[src/rtl/ascii_to_bin_packer_pkg.sv]
// Shared constants and types for the ASCII <-> 112-bit word data path.
// Used by the packer and by the companion 112-bit-to-16-character splitter.
package ascii_to_bin_packer_pkg;

    localparam int unsigned CHAR_W    = 7;
    localparam int unsigned NUM_CHARS = 16;
    localparam int unsigned WORD_W    = CHAR_W * NUM_CHARS;

    localparam logic [CHAR_W-1:0] PAD_CHAR = 7'h20;

    // Slot index / character count; one bit wider than needed so that
    // "one past the last slot" (16) is representable.
    typedef logic [4:0] slot_t;

    localparam slot_t LAST_SLOT = slot_t'(NUM_CHARS - 1);

endpackage

[src/rtl/ascii_to_bin_packer_if.sv]
// Character-in / word-out handshake bundle for ascii_to_bin_packer.
//   master : character producer and word consumer (drives char_*, flush, word_ready)
//   slave  : the packer (drives char_ready, word_out, word_valid, char_count)
interface ascii_to_bin_packer_if;
    import ascii_to_bin_packer_pkg::*;

    logic [CHAR_W-1:0] char_in;
    logic              char_valid;
    logic              char_ready;
    logic              flush;
    logic [WORD_W-1:0] word_out;
    logic              word_valid;
    logic              word_ready;
    slot_t             char_count;

    modport master (
        output char_in, char_valid, flush, word_ready,
        input  char_ready, word_out, word_valid, char_count
    );

    modport slave (
        input  char_in, char_valid, flush, word_ready,
        output char_ready, word_out, word_valid, char_count
    );

endinterface

[src/rtl/ascii_to_bin_packer_slot_writer.sv]
// ascii_slot_writer: combinational helper for the packer.
//   acc_i      : current accumulation word
//   slot_i     : slot to overwrite with char_i when we_i is set
//   pad_from_i : first slot to be padded on a flush (NUM_CHARS => no padding)
//   acc_o      : acc_i with the selected slot replaced
//   pad_mask_o : all-ones over every slot >= pad_from_i
module ascii_slot_writer
    import ascii_to_bin_packer_pkg::*;
(
    input  logic [WORD_W-1:0] acc_i,
    input  slot_t             slot_i,
    input  logic [CHAR_W-1:0] char_i,
    input  logic              we_i,
    input  slot_t             pad_from_i,
    output logic [WORD_W-1:0] acc_o,
    output logic [WORD_W-1:0] pad_mask_o
);

    always_comb begin
        acc_o      = acc_i;
        pad_mask_o = '0;
        for (int unsigned k = 0; k < NUM_CHARS; k++) begin
            if (we_i && (slot_i == slot_t'(k))) begin
                acc_o[k*CHAR_W +: CHAR_W] = char_i;
            end
            if (slot_t'(k) >= pad_from_i) begin
                pad_mask_o[k*CHAR_W +: CHAR_W] = {CHAR_W{1'b1}};
            end
        end
    end

endmodule

[src/rtl/ascii_to_bin_packer.sv]
// ascii_to_bin_packer: packs 16 7-bit ASCII characters into one 112-bit word.
// An accumulation register fills while the previous word waits in the output
// register. A flush closes a partial word, padding unused slots with PAD_CHAR.
//   clk    : rising-edge clock
//   rst_n  : asynchronous active-low reset
//   bus_io : slave side of the character/word handshake bundle
module ascii_to_bin_packer
    import ascii_to_bin_packer_pkg::*;
(
    input  logic                   clk,
    input  logic                   rst_n,
    ascii_to_bin_packer_if.slave   bus_io
);

    logic [WORD_W-1:0] acc_q, acc_d;
    logic [WORD_W-1:0] word_q, word_d;
    slot_t             count_q, count_d;
    logic              word_valid_q, word_valid_d;
    logic              flush_pend_q, flush_pend_d;

    logic              out_free;
    logic              char_ready;
    logic              accept;
    logic              flush_eff;
    logic              close;
    slot_t             pad_from;
    logic [WORD_W-1:0] acc_wr;
    logic [WORD_W-1:0] pad_mask;
    logic [WORD_W-1:0] packed_word;

    always_comb begin
        out_free   = !word_valid_q || bus_io.word_ready;
        // Slot 15 can only be taken if the completed word has somewhere to go.
        char_ready = !flush_pend_q && !((count_q == LAST_SLOT) && !out_free);
        accept     = bus_io.char_valid && char_ready;
        pad_from   = count_q + {4'b0, accept};
        // A flush on an empty accumulator with no accept is dropped.
        flush_eff  = flush_pend_q || (bus_io.flush && (accept || (count_q != '0)));
    end

    ascii_slot_writer u_slot_writer (
        .acc_i      (acc_q),
        .slot_i     (count_q),
        .char_i     (bus_io.char_in),
        .we_i       (accept),
        .pad_from_i (pad_from),
        .acc_o      (acc_wr),
        .pad_mask_o (pad_mask)
    );

    always_comb begin
        // With 16 chars pad_from is 16, the mask is empty and no padding applies.
        packed_word  = (acc_wr & ~pad_mask) | ({NUM_CHARS{PAD_CHAR}} & pad_mask);
        close        = (accept && (count_q == LAST_SLOT)) || (flush_eff && out_free);
        flush_pend_d = flush_eff && !close;
        count_d      = close ? slot_t'(0) : pad_from;
        acc_d        = close ? '0 : acc_wr;

        word_d       = word_q;
        word_valid_d = word_valid_q;
        if (close) begin
            word_d       = packed_word;
            word_valid_d = 1'b1;
        end else if (bus_io.word_ready) begin
            word_valid_d = 1'b0;
        end
    end

    always_ff @(posedge clk or negedge rst_n) begin
        if (!rst_n) begin
            acc_q        <= '0;
            word_q       <= '0;
            count_q      <= '0;
            word_valid_q <= 1'b0;
            flush_pend_q <= 1'b0;
        end else begin
            acc_q        <= acc_d;
            word_q       <= word_d;
            count_q      <= count_d;
            word_valid_q <= word_valid_d;
            flush_pend_q <= flush_pend_d;
        end
    end

    assign bus_io.char_ready = char_ready;
    assign bus_io.word_out   = word_q;
    assign bus_io.word_valid = word_valid_q;
    assign bus_io.char_count = count_q;

endmodule

[src/flat_wrapper.sv]
// flat-port wrapper written by rule: the top's interface ports become plain ports
module ascii_to_bin_packer_flat import ascii_to_bin_packer_pkg::*;
  (clk, rst_n, bus_io_char_in, bus_io_char_valid, bus_io_flush, bus_io_word_ready, bus_io_char_ready, bus_io_word_out, bus_io_word_valid, bus_io_char_count);
  ascii_to_bin_packer_if bus_io_i ();
  input  logic clk;
  input  logic rst_n;
  input wire logic [$bits(bus_io_i.char_in)-1:0] bus_io_char_in;
  input wire logic [$bits(bus_io_i.char_valid)-1:0] bus_io_char_valid;
  input wire logic [$bits(bus_io_i.flush)-1:0] bus_io_flush;
  input wire logic [$bits(bus_io_i.word_ready)-1:0] bus_io_word_ready;
  output wire logic [$bits(bus_io_i.char_ready)-1:0] bus_io_char_ready;
  output wire logic [$bits(bus_io_i.word_out)-1:0] bus_io_word_out;
  output wire logic [$bits(bus_io_i.word_valid)-1:0] bus_io_word_valid;
  output wire logic [$bits(bus_io_i.char_count)-1:0] bus_io_char_count;
  assign bus_io_i.char_in = bus_io_char_in;
  assign bus_io_i.char_valid = bus_io_char_valid;
  assign bus_io_i.flush = bus_io_flush;
  assign bus_io_i.word_ready = bus_io_word_ready;
  assign bus_io_char_ready = bus_io_i.char_ready;
  assign bus_io_word_out = bus_io_i.word_out;
  assign bus_io_word_valid = bus_io_i.word_valid;
  assign bus_io_char_count = bus_io_i.char_count;
  ascii_to_bin_packer u_core (.clk(clk), .rst_n(rst_n), .bus_io(bus_io_i));
endmodule
[config.mk]
export PLATFORM = asap7
export DESIGN_NAME = ascii_to_bin_packer_flat
export DESIGN_NICKNAME = d
export VERILOG_FILES = /design/src/rtl/ascii_to_bin_packer_pkg.sv /design/src/rtl/ascii_to_bin_packer_if.sv /design/src/rtl/ascii_to_bin_packer_slot_writer.sv /design/src/rtl/ascii_to_bin_packer.sv /design/src/flat_wrapper.sv
export SDC_FILE = /design/constraint.sdc
export NUM_CORES = 1
export LEC_CHECK = 0
export BUFFER_PORTS_ARGS = -buffer_cell BUFx2_ASAP7_75t_R
export CAP_MARGIN = 10
export CORE_MARGIN = 0.5
export CORE_UTILIZATION = 34
export CORNER = TC
export CTS_CLUSTER_SIZE = 25
export DETAILED_ROUTE_END_ITERATION = 8
export GPL_TIMING_DRIVEN = 1
export REMOVE_ABC_BUFFERS = 1
export SLEW_MARGIN = 20
export SYNTH_ARGS = -nofsm -noshare
export SYNTH_HDL_FRONTEND = slang
export SYNTH_SLANG_ARGS = --single-unit
[constraint.sdc]
# times in ps, capacitances in fF
create_clock -name clk -period 317 [get_ports clk]
set_input_delay 95.1 -clock clk [delete_from_list [all_inputs] [get_ports clk]]
set_output_delay 95.1 -clock clk [all_outputs]
set_load 1 [all_outputs]
Word level (Yosys, flattened, before mapping)
Index checks and enable logic that the tools add are counted.

word-level totals
  register bits after elaboration = 231
  latch bits = 0
  RAM bits = 0
  ROM bits = 0
  bits of input ports = 12
  logic and storage cells = 110
  memories = 0

cells by class
  add/sub/neg operators = 1
  multipliers = 0
  div/mod/pow operators = 0
  $lt $le $gt $ge = 16
  equal/unequal tests = 15
  shift operators = 0
  muxes and demuxes = 36
  bitwise gates (word level) = 3
  reductions and logical operators = 34

operators by type and width
  cell                                                               number
  2-to-1 mux 7 bit                                                   32
  bitwise AND 112 bit                                                1
  2-to-1 mux 112 bit                                                 1
  inverter 112 bit                                                   1
  bitwise OR 112 x 111 -> 112 bit                                    1
  equality test 5 x 4 -> 1 bit (second input constant)               8
  greater-or-equal comparator 4 x 5 -> 1 bit (first input constant)  8
  logical AND 1 bit                                                  22
  equality test 5 x 3 -> 1 bit (second input constant)               4
  greater-or-equal comparator 3 x 5 -> 1 bit (first input constant)  4
  equality test 5 x 2 -> 1 bit (second input constant)               2
  greater-or-equal comparator 1 x 5 -> 1 bit (first input constant)  2
  greater-or-equal comparator 2 x 5 -> 1 bit (first input constant)  2
  adder 5 x 1 -> 5 bit                                               1
  equality test 5 x 1 -> 1 bit (second input constant)               1
  zero test 1 bit                                                    5
  zero test 5 bit                                                    1
  2-to-1 mux 5 bit                                                   1
  nonzero test 5 bit                                                 1
  logical OR 1 bit                                                   4
  2-to-1 mux 1 bit                                                   2
  nonzero test 2 bit                                                 1

Logic depth before layout (Yosys ltp)
Gate-level depths: netlist of run 1.

  word-level depth = 14
  gate-level depth with buffers = 9
  depth with buffers taken out = 5

Modules after synthesis
From an unflattened synthesis of run 1, not the netlist that was laid out.

unflattened totals
  cells, all modules = 1421
  area, all modules = 182.469 µm²

modules (own cells, without submodules)
  module               times used  cells each  area an instance (µm²)
  ascii_to_bin_packer  1           1012        147.885
  ascii_slot_writer    1           409         34.584

Worst setup path after synthesis of run 1
No wires, ideal clock.

  kind = input-to-reg
  from = input bus_io_char_valid
  to = register u_core.word_q[10], in the netlist u_core.bus_io.word_out[10]
  arrival = 309.8 ps
  required time = 288.4 ps
  slack = -21.4 ps
  stages on the path = 8
  buffers on the path = 3
  cell sequence = NAND2x1 -> BUFx3 -> BUFx3 -> OR4x1 -> BUFx2 -> NAND2x1 -> OAI21x1 -> OAI22x1

between the ends
  cells in the longest elaborated chain, start to end = 7

ends and longest elaborated chain
  element                                     RTL line                               RTL
  start, declared                             flat_wrapper.sv:8                      input wire logic [$bits(bus_io_i.char_valid)-1:0] bus_io_char_valid;
  logical AND 1 bit (*)                       ascii_to_bin_packer.sv:35              accept = bus_io.char_valid && char_ready;
  adder 5 x 1 -> 5 bit                        ascii_to_bin_packer.sv:36              pad_from = count_q + {4'b0, accept};
  greater-or-equal comparator 1 x 5 -> 1 bit  ascii_to_bin_packer_slot_writer.sv:26  if (slot_t'(k) >= pad_from_i) begin
  2-to-1 mux 7 bit                            ascii_to_bin_packer_slot_writer.sv:26
  inverter 112 bit                            ascii_to_bin_packer.sv:53              packed_word = (acc_wr & ~pad_mask) | ({NUM_CHARS{PAD_CHAR}} & pad_mask);
  bitwise AND 112 bit                         ascii_to_bin_packer.sv:53
  bitwise OR 112 x 111 -> 112 bit             ascii_to_bin_packer.sv:53
  end signal, assigned                        ascii_to_bin_packer.sv:78              word_q <= word_d;
  end, declared                               ascii_to_bin_packer.sv:16              logic [WORD_W-1:0] word_q, word_d;

Mark *: on every way between the ends. The rest lies on a longest branch, timed or not.
A chain may end at the register's enable or synchronous reset.

Worst setup path in the final report of run 1
  from = register u_core.count_q[2], in the netlist u_core.bus_io.char_count[2]
  to = output bus_io_char_ready

between the ends
  cells in the longest elaborated chain, start to end = 4

ends and longest elaborated chain
  element                       RTL line                   RTL
  start, declared               ascii_to_bin_packer.sv:17  slot_t count_q, count_d;
  start signal, assigned        ascii_to_bin_packer.sv:79  count_q <= count_d;
  equality test 5 x 4 -> 1 bit  ascii_to_bin_packer.sv:34  char_ready = !flush_pend_q && !((count_q == LAST_SLOT) && !out_free);
  logical AND 1 bit             ascii_to_bin_packer.sv:34
  zero test 1 bit               ascii_to_bin_packer.sv:34
  logical AND 1 bit             ascii_to_bin_packer.sv:34
  end, declared                 flat_wrapper.sv:11         output wire logic [$bits(bus_io_i.char_ready)-1:0] bus_io_char_ready;

No other way between the ends.

==> flow_metrics.env, run 1 <==
export IMPL_clock_sinks=231
export IMPL_slew_headroom=0.621
export IMPL_synth_area_sq_um=165
export IMPL_drt_iter0_drc=339
export IMPL_period_minus_slack_ps=390
export IMPL_worst_pin_slew_ps=121
export IMPL_ioPinCount=131
export IMPL_clock_path_buffers=3
export IMPL_p_switching_mw=1.02
export IMPL_area_growth_pct=35.0
export IMPL_io_buffers=130
export IMPL_cp_max_fo=3
export IMPL_antenna_cells=0
export IMPL_most_common_layout_cells="DFFASRHQNx1 (231), TIEHIx1 (231), INVx1 (131)"
export IMPL_crit_arrival_ps=295
export IMPL_yosysUniqueCellTypes=39
export IMPL_die_h_microns=23.0
export IMPL_clkPwrFrac=0.251
export IMPL_status="finished with violations"
export IMPL_cts_root_buf="BUFx8"
export IMPL_criticalPathCategory="reg2out"
export IMPL_post_dp_cell_area_sq_um=196
export IMPL_p_leak_nw=199
export IMPL_power_frac_seq=0.245
export IMPL_start_util=0.343
export IMPL_ys_top_cells_by_area="DFFASRHQNx1 (53%), NOR2x1 (5.3%), OAI22x1 (4.3%)"
export IMPL_die_w_microns=23.0
export IMPL_slowest_stage="DFFASRHQNx1"
export IMPL_core_area_sq_um=481
export IMPL_stdcell_area_sq_um=223
export IMPL_p_int_mw=1.63
export IMPL_cts_max_level=1
export IMPL_ys_ff_latch=231
export IMPL_cts_hold_fix_buffers=0
export IMPL_drc=0
export IMPL_cp_cell_sequence="OR2x6 > OR5x2 > BUFx3 > OA21x2 > BUFx3"
export IMPL_finClkSkew_ps=7.42
export IMPL_grt_max_degree=56
export IMPL_slowest_delay_ps=64
export IMPL_cts_tree="done"
export IMPL_hold_path_class="in2async"
export IMPL_multi_input_area_sq_um=67.2
export IMPL_cp_end_kind="output pin"
export IMPL_p_comb_frac=0.504
export IMPL_dp_hpwl_mm=2.76
export IMPL_swShare=0.385
export IMPL_critPathLaunchType="register"
export IMPL_vias_per_cell=7.15
export IMPL_fin_crit_sh=1.23
export IMPL_ys_flop_type="DFFASRHQNx1"
export IMPL_fillCellCount=2324
export IMPL_r2r_start="u_core.bus_io.char_count[2]"
export IMPL_crit_path_frequent_cell="BUFx3"
export IMPL_fmax_mhz=2570
export IMPL_num_vias=12300
export IMPL_vdd_ir_drop_max_v=0.00431
export IMPL_grt_pass1_vias=10300
export IMPL_cp_required_ps=222
export IMPL_grt_overflow_total=0
export IMPL_drtPass1Iterations=4
export IMPL_violations="setup timing"
export IMPL_rr_worst_depth=11
export IMPL_setup_viol=229
export IMPL_cp_num_buf_inv=2
export IMPL_wl_mm=4.16
export IMPL_antenna_left=0
export IMPL_stdcell_count=1714
export IMPL_grt_first_pass_wirelength_mm=5.89
export IMPL_setup_slack_ps=-72.8
export IMPL_p_per_area_mw_per_mm2=11900
export IMPL_rsz0062_at_grt="yes"
export IMPL_gp_congestion=0.586
export IMPL_ys_async_sr_fraction=1.00
export IMPL_fin_nets=1556
export IMPL_cp_num_cells=5
export IMPL_synth_cells=1044
export IMPL_routedWlPerCell_microns=2.42
export IMPL_clock_latency_ps=82
export IMPL_power_total_mw=2.66
export IMPL_rows=81
export IMPL_critPathLaunch="u_core.bus_io.char_count[2]"
export IMPL_ys_warn_count=1
export IMPL_synth_seq_area_share=0.531
export IMPL_final_setup_tns_ps=-6790
export IMPL_yosys_area_top_type="DFFASRHQNx1"
export IMPL_track_usage=0.0870
export IMPL_dieArea_sq_um=530
export IMPL_critPathTopFamily="simple AND/OR/NAND/NOR gates"
export IMPL_numCtsBuffers=15
export IMPL_syn_avg_cell_area_sq_um=0.158
export IMPL_drive_above_1_share=0.380
export IMPL_maxCapViolations=0
export IMPL_regArea_sq_um=87.6
export IMPL_clk_pin_slew_ps=17
export IMPL_fin_util=0.463
export IMPL_dp_cells=1602
export IMPL_synth_top_area_share=0.531
export IMPL_finalHoldViolCount=0
export IMPL_slew_violations=0
[per-stage QoR]
| stage | setup WS [ps] | hold slack, ps |
|---|---|---|
| 6_report | -72.8 | 15.6 |
| 3_5_place_dp | -37.0 | 56.8 |
| 2_1_floorplan | -476 | 55.2 |
| 5_1_grt | -81.8 | 16.8 |
| 4_1_cts | -76.1 | 17.9 |
| 3_3_place_gp | -35.3 | 57.2 |
[registers in the layout, indices dropped and copies added (netlist names)]
| name | count |
|---|---|
| u_core.bus_io.char_count | 5 |
| u_core.acc_q | 112 |
| u_core.bus_io.word_valid | 1 |
| u_core.flush_pend_q | 1 |
| u_core.bus_io.word_out | 112 |
[layout make-up]
type                    count  share of cell area
clock buffers              22              0.0244
clock inverters             3             0.00223
inverters                 136              0.0278
multi-input cells         579               0.302
flip-flops and latches    231               0.393
well taps                 162              0.0212
tie cells                 231              0.0454
repair buffers            350               0.184
[worst register-to-register path: cells and delay by family, from the launching register on]
family,cells,stage delay (ps)
AOI/OAI and AO/OA,1,16
buffers and inverters,6,139
DFF,1,64
and+or+nand+nor,4,125
[repair_timing]
item | in CTS | in global routing
pin swaps | 32 | 73
setup buffers | 10 | 60
resized for setup | 28 | 213
cloned | 0 | 25
endpoints found under the setup margin | 115 | 195
[logic make-up (layout without fill, tap and decap cells)]
| logic type | after synthesis | after routing | share of synthesized area |
|---|---|---|---|
| AOI/OAI and AO/OA | 294 | 294 | 0.228 |
| and+or+nand+nor | 285 | 285 | 0.157 |
| buffers and inverters | 233 | 511 | 0.0841 |
| DFF | 231 | 231 | 0.531 |
| other | 1 | 231 | 0.000265 |
[power by group through the flow]
stage / combinational, mW / clock, mW / sequential, mW
3_5_place_dp: 0.850 / 0 / 0.668
4_1_cts: 0.888 / 0.676 / 0.653
3_3_place_gp: 0.845 / 0 / 0.667
5_1_grt: 1.39 / 0.697 / 0.654
2_1_floorplan: 0.476 / 0 / 0.676
6_report: 1.34 / 0.667 / 0.651
[routing by layer]
metal | routed length [microns] | track usage
M2 | 1630 | 0.222
M3 | 2060 | 0.178
M4 | 382 | 0.0146
M5 | 85 | 0.0116
M6 | 0 | 0
M7 | 0 | 0
[final timing paths]
path                       slack (ps)                         end
max                               -73           bus_io_char_ready
min                                16  u_core.bus_io.word_out[77]
max reg2reg                       -48  u_core.bus_io.word_out[41]
min reg2reg                        56  u_core.bus_io.word_out[36]
max in group asynchronous         189  u_core.bus_io.word_out[43]
min in group clk                   56  u_core.bus_io.word_out[36]
[cells in the mapped netlist, types with 13 or more instances]
master         n
DFFASRHQNx1  231
INVx1        135
NOR2x1        99
BUFx2         70
NAND2x1       62
AO21x1        59
AND3x1        50
OAI22x1       49
AND2x2        39
OA21x2        33
OA211x2       30
AO32x1        26
AOI21x1       21
OAI21x1       18
BUFx3         16
AO31x2        13
No activity file was read; power rests on OpenSTA's default activity.
==> run 2, diff against run 1 <==
==> constraint.sdc (replaced) <==
# times in ps, capacitances in fF
create_clock -name clk -period 446 [get_ports clk]
set_input_delay 133.8 -clock clk [delete_from_list [all_inputs] [get_ports clk]]
set_output_delay 133.8 -clock clk [all_outputs]
set_load 1 [all_outputs]
==> run 2 against run 1 <==
  * The flow now finishes without violations
  * Critical path depth shrank 1
  * Clock-buffer cell count is the same
  * Via count shrank 9.0%
  * Worst setup slack gained 85 ps
  * Wire length shrank 9.2%
  * Hold slack gained 37 ps
  * Largest cell class unchanged
==> flow_metrics.env, run 2 (synthesis gave the netlist of run 1 again) <==
export IMPL_slew_violations=0
export IMPL_drt_iter0_drc=344
export IMPL_ioPinCount=131
export IMPL_rsz0062_at_grt="no"
export IMPL_swShare=0.409
export IMPL_grt_overflow_total=0
export IMPL_dp_worst_setup_slack_ps=24.6
export IMPL_vdd_ir_drop_max_v=0.00369
export IMPL_p_switching_uw=590
export IMPL_fmax_mhz=2300
export IMPL_clock_path_buffers=3
export IMPL_slowest_stage="OR5x2"
export IMPL_setup_viol=0
export IMPL_cp_end_kind="output pin"
export IMPL_start_util=0.343
export IMPL_hold_path_class="in2async"
export IMPL_crit_arrival_ps=300
export IMPL_p_int_uw=852
export IMPL_routedWlPerCell_microns=2.45
export IMPL_cts_max_level=1
export IMPL_setup_slack_ps=11.8
export IMPL_worstReg2RegEnd="u_core.bus_io.word_out[32]"
export IMPL_die_h_microns=23.0
export IMPL_cts_root_buf="BUFx8"
export IMPL_track_usage=0.0849
export IMPL_p_per_area_mw_per_mm2=7500
export IMPL_die_w_microns=23.0
export IMPL_clkPwrFrac=0.330
export IMPL_criticalPathCategory="reg2out"
export IMPL_clock_latency_ps=81
export IMPL_drc=0
export IMPL_fin_crit_sh=0.974
export IMPL_p_leak_nw=139
export IMPL_drive_above_1_share=0.251
export IMPL_io_buffers=130
export IMPL_fillCellCount=2286
export IMPL_num_vias=11200
export IMPL_critPathLaunchType="register"
export IMPL_hold_slack_ps=52.6
export IMPL_wl_mm=3.77
export IMPL_fin_nets=1381
export IMPL_clk_pin_slew_ps=16
export IMPL_grt_max_degree=110
export IMPL_antenna_cells=0
export IMPL_cp_cell_sequence="OR2x6 > OR5x2 > OA21x2 > BUFx2"
export IMPL_regArea_sq_um=87.6
export IMPL_clock_sinks=231
export IMPL_status="complete, no violations"
export IMPL_finClkSkew_ps=6.22
export IMPL_slowest_delay_ps=66
export IMPL_core_area_sq_um=481
export IMPL_dp_hpwl_mm=2.58
export IMPL_numCtsBuffers=15
export IMPL_p_comb_frac=0.345
export IMPL_rr_worst_depth=6
export IMPL_cts_setup_buffers=0
export IMPL_dieArea_sq_um=530
export IMPL_finalHoldViolCount=0
export IMPL_antenna_left=0
export IMPL_slew_headroom=0.514
export IMPL_reg2reg_slack_ps=67
export IMPL_fin_util=0.400
export IMPL_most_common_layout_cells="DFFASRHQNx1 (231), TIEHIx1 (231), INVx1 (135)"
export IMPL_drtPass1Iterations=5
export IMPL_cp_required_ps=312
export IMPL_period_minus_slack_ps=434
export IMPL_maxCapViolations=0
export IMPL_grt_first_pass_wirelength_mm=5.76
export IMPL_vias_per_cell=7.25
export IMPL_r2r_start="u_core.bus_io.char_count[0]"
export IMPL_grt_pass1_vias=9961
export IMPL_worst_pin_slew_ps=155
export IMPL_multi_input_area_sq_um=63.5
export IMPL_cts_tree="done"
export IMPL_cts_resized=0
export IMPL_power_frac_seq=0.325
export IMPL_area_growth_pct=16.6
export IMPL_gp_congestion=0.571
export IMPL_rows=81
export IMPL_cts_hold_fix_buffers=0
export IMPL_cp_max_fo=6
-- run 2: cell types whose count changed in the layout (fill, tap and decap cells not counted), moves of 4 or more --
cell     previous run  this run
INVx1             131       135
BUFx3             101        32
NOR2x2             51         0
NAND2x2             5         1
BUFx12f            44         0
BUFx6f             71        11
NAND2x1            58        62
BUFx4f              5         0
NOR2x1             48        99
-- run 2: routing by layer --
| layer | share of wire | GRT usage | wire length, microns |
|---|---|---|---|
| M2 | 0.41 | 0.218 | 1540 |
| M3 | 0.48 | 0.167 | 1820 |
| M4 | 0.084 | 0.0193 | 315 |
| M5 | 0.025 | 0.0136 | 95 |
| M6 | 0 | 0 | 0 |
| M7 | 0 | 0 | 0 |
-- run 2: layout make-up --
type	count	area share
multi-input combinational	579	0.330
tap	162	0.0246
tie	231	0.0526
timing repair buffer	175	0.0762
clock inverter	2	0.00106
clock buffer	22	0.0289
sequential	231	0.455
inverter	136	0.0310
-- run 2: metrics by stage --
step	std cells	power, mW	area (sq um)	TNS [ps]
6_report	1538	1.44	192	0
3_5_place_dp	1513	0.975	186	0
4_1_cts	1537	1.45	192	0
5_1_grt	1538	1.50	192	0
2_1_floorplan	1177	0.823	167	-44815
3_3_place_gp	1513	0.972	186	0
-- run 2: critical path, delay by kind of cell, from the launching register on --
kind	cells	cell delay [ps]
buf+inv	1	20
simple gates	2	102
compound gates	1	31
flops	1	64
-- run 2: worst max-delay path by stage --
| stage | startpoint | to | slack, ps |
|---|---|---|---|
| after CTS | u_core.bus_io.char_count[3] | bus_io_char_ready | 8 |
| after floorplan | u_core.bus_io.char_count[4] | u_core.bus_io.word_out[103] | -347 |
| after detailed placement | bus_io_char_valid | u_core.bus_io.word_out[30] | 25 |
| after global routing | u_core.bus_io.char_count[3] | bus_io_char_ready | 2 |
| final | u_core.bus_io.char_count[3] | bus_io_char_ready | 12 |
| after global placement | bus_io_char_valid | u_core.bus_io.word_out[28] | 28 |
-- run 2: power by group through the flow --
| stage | registers [mW] | logic, mW | clock network [mW] |
|---|---|---|---|
| 2_1_floorplan | 0.481 | 0.342 | 0 |
| 3_3_place_gp | 0.479 | 0.493 | 0 |
| 3_5_place_dp | 0.479 | 0.496 | 0 |
| 4_1_cts | 0.470 | 0.497 | 0.485 |
| 5_1_grt | 0.471 | 0.523 | 0.502 |
| 6_report | 0.469 | 0.497 | 0.476 |
